[src/rtl/bus_input_reader.sv]
// Bus-mapped input peripheral: synchronizes and debounces slide switches and push
// buttons and exposes levels plus sticky key-press events as four read registers.
module bus_input_reader #(
    parameter int ADDRESS           = 0,
    parameter int BUS_ADDR_DATA_LEN = 16,
    parameter int DEBOUNCE_CYCLES   = 50000
) (
    input  logic                         clk,
    input  logic                         rst,
    input  logic [BUS_ADDR_DATA_LEN-1:0] addr,
    input  logic                         rd,
    input  logic                         wr,
    input  logic [7:0]                   bus_in,
    output logic [7:0]                   bus_out,
    input  logic [15:0]                  SW,
    input  logic [3:0]                   KEY
);

    localparam int PW = (DEBOUNCE_CYCLES > 1) ? $clog2(DEBOUNCE_CYCLES) : 1;
    localparam logic [PW-1:0] LP_LAST = PW'(DEBOUNCE_CYCLES - 1);
    localparam logic [BUS_ADDR_DATA_LEN:0] LP_LO = (BUS_ADDR_DATA_LEN + 1)'(ADDRESS);
    localparam logic [BUS_ADDR_DATA_LEN:0] LP_HI = (BUS_ADDR_DATA_LEN + 1)'(ADDRESS + 4);

    logic [19:0]   w_raw;
    logic [19:0]   r_sync1;
    logic [19:0]   r_sync2;
    logic [19:0]   r_samp;
    logic [19:0]   r_stable;
    logic [19:0]   w_agree;
    logic [PW-1:0] r_presc;
    logic          w_tick;
    logic [3:0]    w_keyStable;
    logic [3:0]    r_keyStableD;
    logic [3:0]    w_keyRise;
    logic [3:0]    r_evt;
    logic [3:0]    w_evtClr;
    logic          w_sel;
    logic          w_selEvt;
    logic [7:0]    w_readData;
    logic          w_unusedBusIn;

    // Keys are inverted at the pin so every conditioned bit reads 1 when active.
    assign w_raw = {~KEY, SW};

    always_ff @(posedge clk or posedge rst) begin
        if (rst) begin
            r_sync1 <= '0;
            r_sync2 <= '0;
        end else begin
            r_sync1 <= w_raw;
            r_sync2 <= r_sync1;
        end
    end

    always_ff @(posedge clk or posedge rst) begin
        if (rst) begin
            r_presc <= '0;
        end else if (w_tick) begin
            r_presc <= '0;
        end else begin
            r_presc <= r_presc + 1'b1;
        end
    end

    assign w_tick = (r_presc == LP_LAST);

    // A level is accepted only when it matches on two consecutive ticks.
    assign w_agree = ~(r_sync2 ^ r_samp);

    always_ff @(posedge clk or posedge rst) begin
        if (rst) begin
            r_samp   <= '0;
            r_stable <= '0;
        end else if (w_tick) begin
            r_samp   <= r_sync2;
            r_stable <= (r_stable & ~w_agree) | (r_sync2 & w_agree);
        end
    end

    assign w_keyStable = r_stable[19:16];
    assign w_keyRise   = w_keyStable & ~r_keyStableD;

    assign w_sel    = ({1'b0, addr} >= LP_LO) && ({1'b0, addr} < LP_HI);
    assign w_selEvt = w_sel && (addr[1:0] == 2'd3);

    // Clear-on-read and write-1-to-clear combine; a simultaneous rise still wins.
    assign w_evtClr = ({4{rd && w_selEvt}}) | ({4{wr && w_selEvt}} & bus_in[3:0]);

    always_ff @(posedge clk or posedge rst) begin
        if (rst) begin
            r_keyStableD <= '0;
            r_evt        <= '0;
        end else begin
            r_keyStableD <= w_keyStable;
            r_evt        <= (r_evt & ~w_evtClr) | w_keyRise;
        end
    end

    always_comb begin
        w_readData = 8'h00;
        case (addr[1:0])
            2'd0:    w_readData = r_stable[7:0];
            2'd1:    w_readData = r_stable[15:8];
            2'd2:    w_readData = {4'b0, w_keyStable};
            default: w_readData = {4'b0, r_evt};
        endcase
    end

    always_ff @(posedge clk or posedge rst) begin
        if (rst) begin
            bus_out <= 8'h00;
        end else if (rd && w_sel) begin
            bus_out <= w_readData;
        end else begin
            bus_out <= 8'h00;
        end
    end

    assign w_unusedBusIn = ^bus_in[7:4];

endmodule

[config.mk]
export PLATFORM = ihp-sg13g2
export DESIGN_NAME = bus_input_reader
export DESIGN_NICKNAME = d
export VERILOG_FILES = /design/src/rtl/bus_input_reader.sv
export SDC_FILE = /design/constraint.sdc
export NUM_CORES = 1
export LEC_CHECK = 0
export ABC_AREA = 1
export BUFFER_PORTS_ARGS = -buffer_cell sg13g2_buf_4
export CORE_MARGIN = 24
export CORE_UTILIZATION = 28
export DETAILED_ROUTE_END_ITERATION = 10
export SLEW_MARGIN = 15
export SYNTH_ARGS = -nofsm -noshare
export SYNTH_HDL_FRONTEND = slang
export SYNTH_SLANG_ARGS = --single-unit
[constraint.sdc]
create_clock -name clk -period 5.62 [get_ports clk]
set_clock_uncertainty 0.05 [all_clocks]
set_input_delay 1.124 -clock clk [delete_from_list [all_inputs] [get_ports clk]]
set_output_delay 1.124 -clock clk [all_outputs]
set_load 0.05 [all_outputs]
======== Word-level counts from Yosys, hierarchy flattened ========
Index checks and enable logic that the tools add are counted.
word-level totals
  register bits after elaboration ......... 112
  input bits .............................. 48
  output and inout bits ................... 8
  word-level logic and storage cells ...... 36
operators by class
  add/subtract/negate cells ............... 1
  $lt $le $gt $ge ......................... 1
  eq/ne operators ......................... 4
  multiplexer cells ....................... 3
  bitwise gates (word level) .............. 14
  reductions and logical operators ........ 5
operator list
  kind                   count
  $and 20x20->20         2
  $not 20->20            2
  $pmux 8 s3             1
  $or 20x20->20          1
  $xor 20x20->20         1
  $add 16x1->16 const B  1
  $eq 16x16->1 const B   1
  $lt 16x3->1 const B    1
  $mux 16                1
  $and 4x4->4            3
  $not 4->4              3
  $mux 8                 1
  $or 4x4->4             2
  $eq 2x2->1 const B     2
  $logic_and 1x1->1      4
  $eq 2x1->1 const B     1
  $logic_not 2->1        1

======== Depth between registers and ports, before layout ========
Gate-level depths: netlist of run 1.
  depth after elaboration ................. 8
  depth in mapped cells ................... 9
  gate-level depth less buffers ........... 9

======== Worst setup path after synthesis of run 1 ========
OpenSTA, ideal clock, no wires.
  path kind ............................... input to register
  start point ............................. in addr[13]
  end point ............................... reg r_evt[3]
  library setup time ...................... 122 ps
  arrival time ............................ 1754 ps
  data required time ...................... 5448 ps
  setup slack ............................. 3695 ps
  stages .................................. 6
  buffers on the path ..................... 0
  path through ............................ nor4_1 > nand4_1 > nor3_1 > nand2_1 > nand3_1 > o21ai_1
on the way
  word-level cells in the longest chain between the ends .. 8
  elaborated cells on any way between the ends .. 9
  classes of those cells .................. order compare (1); bitwise (5); reduce/logical (3)
RTL lines
  element               RTL line  text
  start, declared       10        input logic [BUS_ADDR_DATA_LEN-1:0] addr,
  $lt 16x3->1 *         83        assign w_sel = ({1'b0, addr} >= LP_LO) && ({1'b0, addr} < LP_HI);
  $logic_and 1x1->1 *   84        assign w_selEvt = w_sel && (addr[1:0] == 2'd3);
  $logic_and 1x1->1     87        assign w_evtClr = ({4{rd && w_selEvt}}) | ({4{wr && w_selEvt}} & bus_in[3:0]);
  $and 4x4->4           87
  $or 4x4->4 *          87
  $not 4->4 *           95        r_evt <= (r_evt & ~w_evtClr) | w_keyRise;
  $and 4x4->4 *         95
  $or 4x4->4 *          95
  end signal, assigned  95
  end, declared         35        logic [3:0] r_evt;
Every way passes the cells marked *; elsewhere a longest branch is shown, timed or not.
A chain may end at the register's enable or synchronous reset.

==> results of run 1 <==
[final cells by class]
class,count,area [um^2],area share [%]
flip-flops and latches,112,5490,60.0
clock buffers,17,749,8.19
multi-input cells,196,1760,19.3
repair buffers,76,922,10.1
inverters,41,223,2.44
[kinds of logic (layout without fill, tap and decap cells)]
logic type | Yosys count | in the layout | synth area share, %
simple gates | 106 | 106 | 11.9
mux | 1 | 1 | 0.241
buf+inv | 47 | 134 | 3.55
flops | 112 | 112 | 73.0
compound gates | 83 | 83 | 10.2
xor+xnor | 6 | 6 | 1.16
[where the power goes]
group / internal, mW / switching (mW)
registers: 1.08 / 0.00280
clock network: 0.426 / 0.205
logic: 0.0172 / 0.0148
total: 1.52 / 0.223
[registers in the layout, summed over array words and instances, names as in the netlist]
name and cells:
r_evt 4, r_presc 16, r_sync1 20, r_sync2 20, r_stable 20, bus_out 8
r_samp 20, r_keyStableD 4
[metrics by stage]
| step | total power, mW | worst slack (ns) | hold slack [ns] |
|---|---|---|---|
| after CTS | 1.76 | 3.45 | 0.136 |
| after global routing | 1.79 | 3.37 | 0.146 |
| after detailed placement | 1.12 | 3.14 | 0.134 |
| after floorplan | 1.10 | 2.32 | 0.134 |
| after global placement | 1.12 | 3.15 | 0.135 |
| final | 1.74 | 3.50 | 0.141 |
[synthesized netlist by cell type]
library cell | number | area [um^2]
a21oi_1 | 11 | 99.8
a22oi_1 | 8 | 86.8
and2_1 | 1 | 9.07
buf_1 | 6 | 43.5
dfrbpq_1 | 112 | 5490
inv_1 | 41 | 223
mux2_1 | 1 | 18.1
nand2_1 | 38 | 276
nand2_2 | 2 | 21.8
nand2b_2 | 1 | 14.5
nand3_1 | 10 | 90.7
nand4_1 | 4 | 43.5
nor2_1 | 27 | 196
nor2b_1 | 9 | 81.6
nor2b_2 | 1 | 12.7
nor3_1 | 7 | 63.5
nor3_2 | 3 | 49.0
nor4_1 | 3 | 32.7
o21ai_1 | 64 | 581
xnor2_1 | 4 | 58.1
xor2_1 | 2 | 29.0
[how the worst max path moves through the flow]
stage                     from                       end  slack (ns)  cells past startpoint
after floorplan            rst      bus_out[0]$_DFF_PP0_        2.32                      1
after global placement     rst  r_stable[11]$_DFFE_PP0P_        3.15                      6
after detailed placement   rst  r_stable[11]$_DFFE_PP0P_        3.14                      6
after CTS                  rst     r_samp[4]$_DFFE_PP0P_        3.45                      6
after global routing       rst  r_stable[11]$_DFFE_PP0P_        3.37                      6
final                      rst  r_stable[11]$_DFFE_PP0P_        3.50                      6
[metal layers]
layer | track usage [%] | share of wire, % | vias up
Metal5 | 0 | 0 | -
Metal1 | - | - | 1436
Metal2 | 7.78 | 50 | 1153
Metal3 | 6.25 | 48 | 38
Metal4 | 0 | 1.1 | 0
[cells in the final DEF (no fill, tap or decap)]
master and instances:
nand4_1 4, a22oi_1 8, and2_1 1, o21ai_1 64, nand2_2 2, nor2b_1 9
xor2_1 2, a21oi_1 11, nand2_1 38, mux2_1 1, buf_4 51, xnor2_1 4
inv_1 41, nand3_1 10, buf_16 16, nor2_1 27, nor2b_2 1, dfrbpq_1 112
buf_1 25, nor3_2 3, buf_8 1, nor4_1 3, nor3_1 7, nand2b_2 1
[worst register-to-register path: cells and delay by family (launching register included)]
family | cells | stage delay (ns)
and+or+nand+nor | 9 | 1.39
DFF | 1 | 0.21
==> flow_summary.toml, run 1 <==
[drt]
metal4WireLength_um = 126
drt-metal2-wl_um = 5620
first_pass_iters = 4
postRouteAntennaNets = 0
vias = 2627
wl_metal3_um = 5400
viasPerCell = 5.94
drc = 0
first_iter_violations = 99
wl_per_cell_um = 25.2
wl_um = 11100

[floorplanning]
die-width_um = 212
die_h_um = 212
start_util_pct = 28.9
num_rows = 42
pin_count = 56
fp.dieArea_um2 = 44900
nWellTaps = 0
coreArea_um2 = 26000

[worst_setup_path]
worstSetupPathType = "input port to async pin"
crit_path_start_kind = "input port"
crit_family = "buffers and inverters"
r2r-start = "r_presc[0]$_DFF_PP0_"
cp-end-kind = "async pin"
timing.critical_path.mode_cell = "buf_1"
ff2ff_path_depth = 9
path_max_fanout = 8
r2r_setup_slack_ns = 3.85
worstPathCellList = "buf_4, inv_1, buf_1, buf_1, buf_1, buf_1"
cp_data_arrival_time_ns = 2.20
slowest_delay_ns = 0.24
crit-reg2reg-capture = "r_presc[15]$_DFF_PP0_"
required_ns = 5.70
critPathSlowestCell = "buf_1"
path_buf_inv = 6

[worst_hold_path]
hold_path_class = "flop to flop"
whs_path_depth = 0
hold_path_end = "r_sync2[7]$_DFF_PP0_"
hp-start = "r_sync1[7]$_DFF_PP0_"

[final_layout]
diodes = 0
area_growth_pct = 21.7
fill_cells = 1609
drive_gt1_share_pct = 17.0
fin_nets = 492
final_cells = 442
final_util_pct = 35.2
final_area_um2 = 9140

[grt]
grt_pass1_wl_um = 18000
overflow = 0
grt_use_total_pct = 3.47
grt_max_degree = 17
grt_antenna_before_repair = 0
grt_pass1_vias = 2952

[clock_network]
clock_path_buffers = 2
cts_buffers = 17
clk_pin_slew_ns = 0.03
cts_tree = "done"
cts-root-buf = "buf_8"
cts.sinks = 112
clock_latency_ns = 0.30
ctsResizeCount = 0
postCtsSetupBuffers = 0
htree_levels = 4
ctsHoldBuffers = 0

[timing]
grt_setup_unrepaired = "false"
finalSetupViolCount = 0
period_share_pct = 37.8
tns_ns = 0
worstMarginPinSlew_ns = 0.352
slew_viol_final = 0
fmax_mhz = 471
hold_viol_final = 0
fin_crit_ns = 2.12
relSlewSlack_pct = 86.0
drv_fanout = 1

[power_and_ir_drop]
ir_drop_v = 0.00415
power_density_nw_per_um2 = 191
cellLeakagePower_nw = 1120

[placement]
portBuffers = 51
dp_hpwl_um = 8830
dpl-instance-area_um2 = 8400
place_congestion = 0.546
dp.cells = 425

[yosys]
seq_area_frac_synth_pct = 73.0
synthDistinctLibCells = 21
synth_area_per_cell_um2 = 21.2
ys_warn_count = 1
syn_nets = 403
ys_seq_elements = 112
mappedNetlistArea_um2 = 7520
syn_inst = 355

[status]
failed_checks = "max-fanout violations"
status = "finished with violations"

[run]
drv_cap = 0
Note: power is estimated with default switching activity, not from simulation.
==> inputs of run 2 (changes only) <==
Settings changed: ABC_AREA 1 to 0.
Clock period 5.62 ns to 2.2 ns, I/O delays scaled along.
==> flow_summary.toml, run 2 <==
[yosys]
synth_top_area_cell = "dfrbpq_1"
netlist.area_leader.share_pct = 69.0
syn_inst = 334
seq_area_frac_synth_pct = 69.0
ys_warn_count = 1
ys_seq_elements = 112
yosysMostFrequentCell = "dfrbpq_1"
ys.flop_type = "dfrbpq_1"
synth_area_per_cell_um2 = 23.8
syn_nets = 382
yosys-top-cells-area = "dfrbpq_1 (69%), o21ai_1 (5.0%), mux2_1 (4.6%)"
synthDistinctLibCells = 26
mappedNetlistArea_um2 = 7950
synth_common_cells = "dfrbpq_1 (112), o21ai_1 (44), nand4_1 (27)"

[timing]
worstMarginPinSlew_ns = 0.504
drv_fanout = 1
slew_viol_final = 0
finalSetupViolCount = 0
relSlewSlack_pct = 79.9
fmax_mhz = 588
period_share_pct = 77.3
grt_setup_unrepaired = "false"
fin_crit_ns = 1.70
tns_ns = 0
hold_viol_final = 0

[drt]
first_pass_iters = 4
first_iter_violations = 182
vias = 2791
viasPerCell = 6.60
drc = 0
postRouteAntennaNets = 0
wl_um = 12800
wl_per_cell_um = 30.2

[final_layout]
final_cells = 423
fill_cells = 1675
diodes = 0
fin_nets = 473
drive_gt1_share_pct = 17.3
seqCellArea_um2 = 5490
final_common_cell = "dfrbpq_1"
area_growth_pct = 19.8
multi_input_area_um2 = 2190
layout_common_cells = "dfrbpq_1 (112), buf_4 (51), o21ai_1 (44)"
final_area_um2 = 9520

[worst_hold_path]
hold_path_class = "flop to flop"

[clock_network]
cts_buffers = 17
cts_tree = "done"
clock_latency_ns = 0.30
cts-root-buf = "buf_8"
ctsHoldBuffers = 0
htree_levels = 4
cts.sinks = 112
clock_path_buffers = 2
postCtsSetupBuffers = 0
clk_pin_slew_ns = 0.03
ctsResizeCount = 0

[placement]
dp_hpwl_um = 9870
dpl-instance-area_um2 = 8770
portBuffers = 51
dp.cells = 406
place_congestion = 0.559

[worst_setup_path]
required_ns = 2.33
crit_end = "r_samp[1]$_DFFE_PP0P_"
cp_data_arrival_time_ns = 1.83
crit-reg2reg-capture = "r_samp[1]$_DFFE_PP0P_"
ff2ff_path_depth = 5
path_max_fanout = 7
critPathLaunch = "r_presc[6]$_DFF_PP0_"
worstSetupPathType = "flop to flop"
r2r-start = "r_presc[6]$_DFF_PP0_"
crit_path_start_kind = "flop"
cp-end-kind = "flop"
r2r_setup_slack_ns = 0.50

[status]
failed_checks = "max-fanout violations"
status = "finished with violations"

[floorplanning]
pin_count = 56
num_rows = 43
coreArea_um2 = 27300
die-width_um = 216
nWellTaps = 0
fp.dieArea_um2 = 46900
start_util_pct = 29.1
die_h_um = 216

[grt]
grt_pass1_vias = 2924
grt_pass1_wl_um = 20100
grt_antenna_before_repair = 0
grt_max_degree = 17
overflow = 0
grt_use_total_pct = 3.77

[run]
drv_cap = 0

[power_and_ir_drop]
cellLeakagePower_nw = 1180
ir_drop_v = 0.00379
power_density_nw_per_um2 = 469
total_power_mw = 4.47
-- run 2: cell count changes in the layout (fill, tap and decap cells not counted), sizes merged, moves of 17 or more --
cell	delta
nor2	-17
nand2	-33
nand4	+23
o21ai	-20
mux2	+19
inv	-26
-- run 2: area by class of cell --
class	count	share of cell area, %
Timing Repair Buffer	87	10.6
Sequential cell	112	57.6
Clock buffer	17	7.87
Multi-Input combinational cell	192	23.0
Inverter	15	0.877
-- run 2: metrics by stage --
| step | util [%] | setup slack, ns | hold slack [ns] |
|---|---|---|---|
| detailed placement | 32.1 | 0.525 | 0.134 |
| floorplan | - | 0.521 | 0.134 |
| global route | 34.9 | 0.386 | 0.132 |
| CTS | 34.9 | 0.514 | 0.140 |
| global placement | 32.1 | 0.563 | 0.134 |
| finish | 34.9 | 0.500 | 0.142 |
-- run 2: per-layer routing --
metal	wire length [um]	GRT usage [%]	up-vias	share of wire, %
Metal1	-	-	1475	-
Metal2	7060	9.55	1268	55
Metal3	5530	5.92	48	43
Metal4	197	0	0	1.5
Metal5	0	0	-	0
-- run 2: worst max-delay path: stages (launching register included) --
cell and delay (ns):
dfrbpq_1 0.22, nor2b_1 0.14, nand4_1 0.44, nor2_2 0.29
buf_1 0.24, mux2_1 0.20
-- run 2: worst min-delay path by stage --
stage	start	end	slack, ns	depth (start not counted)
floorplan	r_sync1[0]$_DFF_PP0_	r_sync2[0]$_DFF_PP0_	0.13	0
global placement	r_sync1[4]$_DFF_PP0_	r_sync2[4]$_DFF_PP0_	0.13	0
detailed placement	r_sync1[12]$_DFF_PP0_	r_sync2[12]$_DFF_PP0_	0.13	0
CTS	r_sync1[16]$_DFF_PP0_	r_sync2[16]$_DFF_PP0_	0.14	0
global route	SW[0]	r_sync1[0]$_DFF_PP0_	0.13	1
finish	r_sync1[16]$_DFF_PP0_	r_sync2[16]$_DFF_PP0_	0.14	0
-- run 2: logic make-up after synthesis --
| group | count (synthesis) | synth area share, % |
|---|---|---|
| flops | 112 | 69.0 |
| simple gates | 97 | 11.9 |
| mux | 24 | 6.48 |
| xor+xnor | 15 | 2.74 |
| compound gates | 56 | 6.48 |
| buf+inv | 30 | 3.36 |
-- run 2: power breakdown --
group / total (mW) / switching [mW] / internal (mW)
combinational: 0.0955 / 0.0425 / 0.0530
clock: 1.61 / 0.523 / 1.09
sequential: 2.76 / 0.0109 / 2.75
total: 4.47 / 0.576 / 3.89
==> inputs of run 3 (changes only) <==
Clock period 2.2 ns to 1.6 ns, I/O delays scaled along.
==> flow_summary.toml, run 3 (synthesis results as in run 2) <==
[status]
status = "finished with violations"
failed_checks = "max-fanout violations"

[worst_setup_path]
slowest_delay_ns = 0.24
worstSetupPathType = "flop to flop"
crit_path_start_kind = "flop"
path_buf_inv = 2
worstPathCellList = "and4_2, nand4_1, buf_1, buf_2, o21ai_1, nand3_1"
cp-end-kind = "flop"
path_max_fanout = 8
crit_family = "simple AND/OR/NAND/NOR gates"
cp_data_arrival_time_ns = 1.54
critPathSlowestCell = "and4_2"
required_ns = 1.71

[drt]
drc = 0
first_pass_iters = 4
viasPerCell = 6.63
vias = 2817
first_iter_violations = 104
wl_um = 13100
postRouteAntennaNets = 0
wl_per_cell_um = 30.7

[grt]
grt_use_total_pct = 3.82
grt_antenna_before_repair = 0
grt_max_degree = 17
grt_pass1_wl_um = 20600
overflow = 0
grt_pass1_vias = 2983

[clock_network]
clock_path_buffers = 2
clk_pin_slew_ns = 0.03
clock_latency_ns = 0.30
cts.sinks = 112
cts-root-buf = "buf_8"
ctsHoldBuffers = 0
htree_levels = 4
cts_buffers = 17
cts_tree = "done"

[timing]
fin_crit_ns = 1.43
drv_fanout = 1
slew_viol_final = 0
tns_ns = 0
finalSetupViolCount = 0
worstMarginPinSlew_ns = 0.426
period_share_pct = 89.2
hold_viol_final = 0
fmax_mhz = 700
relSlewSlack_pct = 83.0
grt_setup_unrepaired = "false"

[floorplanning]
coreArea_um2 = 27300
fp.dieArea_um2 = 46900
die_h_um = 216
nWellTaps = 0
die-width_um = 216
num_rows = 43
start_util_pct = 29.1
pin_count = 56

[final_layout]
final_cells = 425
seqCellArea_um2 = 5490
area_growth_pct = 20.1
fin_nets = 475
multi_input_area_um2 = 2200
final_common_cell = "dfrbpq_1"
diodes = 0
fill_cells = 1657
layout_common_cells = "dfrbpq_1 (112), buf_4 (52), o21ai_1 (44)"
drive_gt1_share_pct = 18.4

[power_and_ir_drop]
total_power_mw = 6.16
power_density_nw_per_um2 = 645
ir_drop_v = 0.0108
cellLeakagePower_nw = 1180

[placement]
dp_hpwl_um = 9770
portBuffers = 51
dp.cells = 408
place_congestion = 0.552

[run]
drv_cap = 0

[worst_hold_path]
hold_path_class = "input port to flop"
==> run 3: cell types whose count changed in the layout (fill, tap and decap cells not counted) <==
cell and delta:
buf_4 +1, buf_1 -2, buf_2 +3, and4_2 +1
and4_1 -1
==> run 3: final cells by class <==
| cell class | count | area share (%) |
|---|---|---|
| clock buffer | 17 | 7.85 |
| timing repair buffer | 89 | 10.8 |
| sequential | 112 | 57.5 |
| multi-input combinational | 192 | 23.0 |
| inverter | 15 | 0.874 |
==> run 3: per-layer routing <==
layer   global-route usage [%]  wire length (um)  vias up
Metal5                       0                 0        -
Metal4                  0.0738               205        0
Metal3                    6.18              5720       38
Metal2                    9.38              7130     1303
Metal1                       -                 -     1476
==> run 3: power breakdown <==
| part | total, mW | switching, mW | internal [mW] |
|---|---|---|---|
| Sequential | 3.79 | 0.0159 | 3.78 |
| Combinational | 0.133 | 0.0595 | 0.0739 |
| Clock | 2.23 | 0.737 | 1.50 |
| Total | 6.16 | 0.812 | 5.35 |
==> run 3: per-stage QoR <==
| step | utilization [%] | hold slack, ns | cell area, um^2 | worst slack, ns |
|---|---|---|---|---|
| 5_1_grt | 35.0 | 0.0307 | 9550 | 0.0347 |
| 3_5_place_dp | 32.2 | 0.134 | 8790 | 0.114 |
| 2_1_floorplan | - | 0.134 | 7950 | 0.0409 |
| 6_report | 35.0 | 0.0614 | 9550 | 0.172 |
| 3_3_place_gp | 32.2 | 0.134 | 8790 | 0.220 |
| 4_1_cts | 35.0 | 0.0377 | 9540 | 0.0997 |
==> run 3: path summary, 6_finish.rpt <==
kind	startpoint	endpoint	slack, ns	depth (start not counted)
setup / recovery	r_presc[0]$_DFF_PP0_	r_stable[16]$_DFFE_PP0P_	0.17	6
setup reg to reg	r_presc[0]$_DFF_PP0_	r_stable[16]$_DFFE_PP0P_	0.17	6
max in group asynchronous	rst	r_sync2[19]$_DFF_PP0_	0.78	4
hold / removal	SW[7]	r_sync1[7]$_DFF_PP0_	0.06	1
hold reg to reg	r_sync1[2]$_DFF_PP0_	r_sync2[2]$_DFF_PP0_	0.14	0
min in group asynchronous	rst	r_presc[6]$_DFF_PP0_	0.35	3
==> run 3: what timing repair did <==
action | 4_1_cts | 5_1_grt
setup endpoints to repair | 0 | 1
resized for setup | 0 | 2
setup buffers | 0 | 0
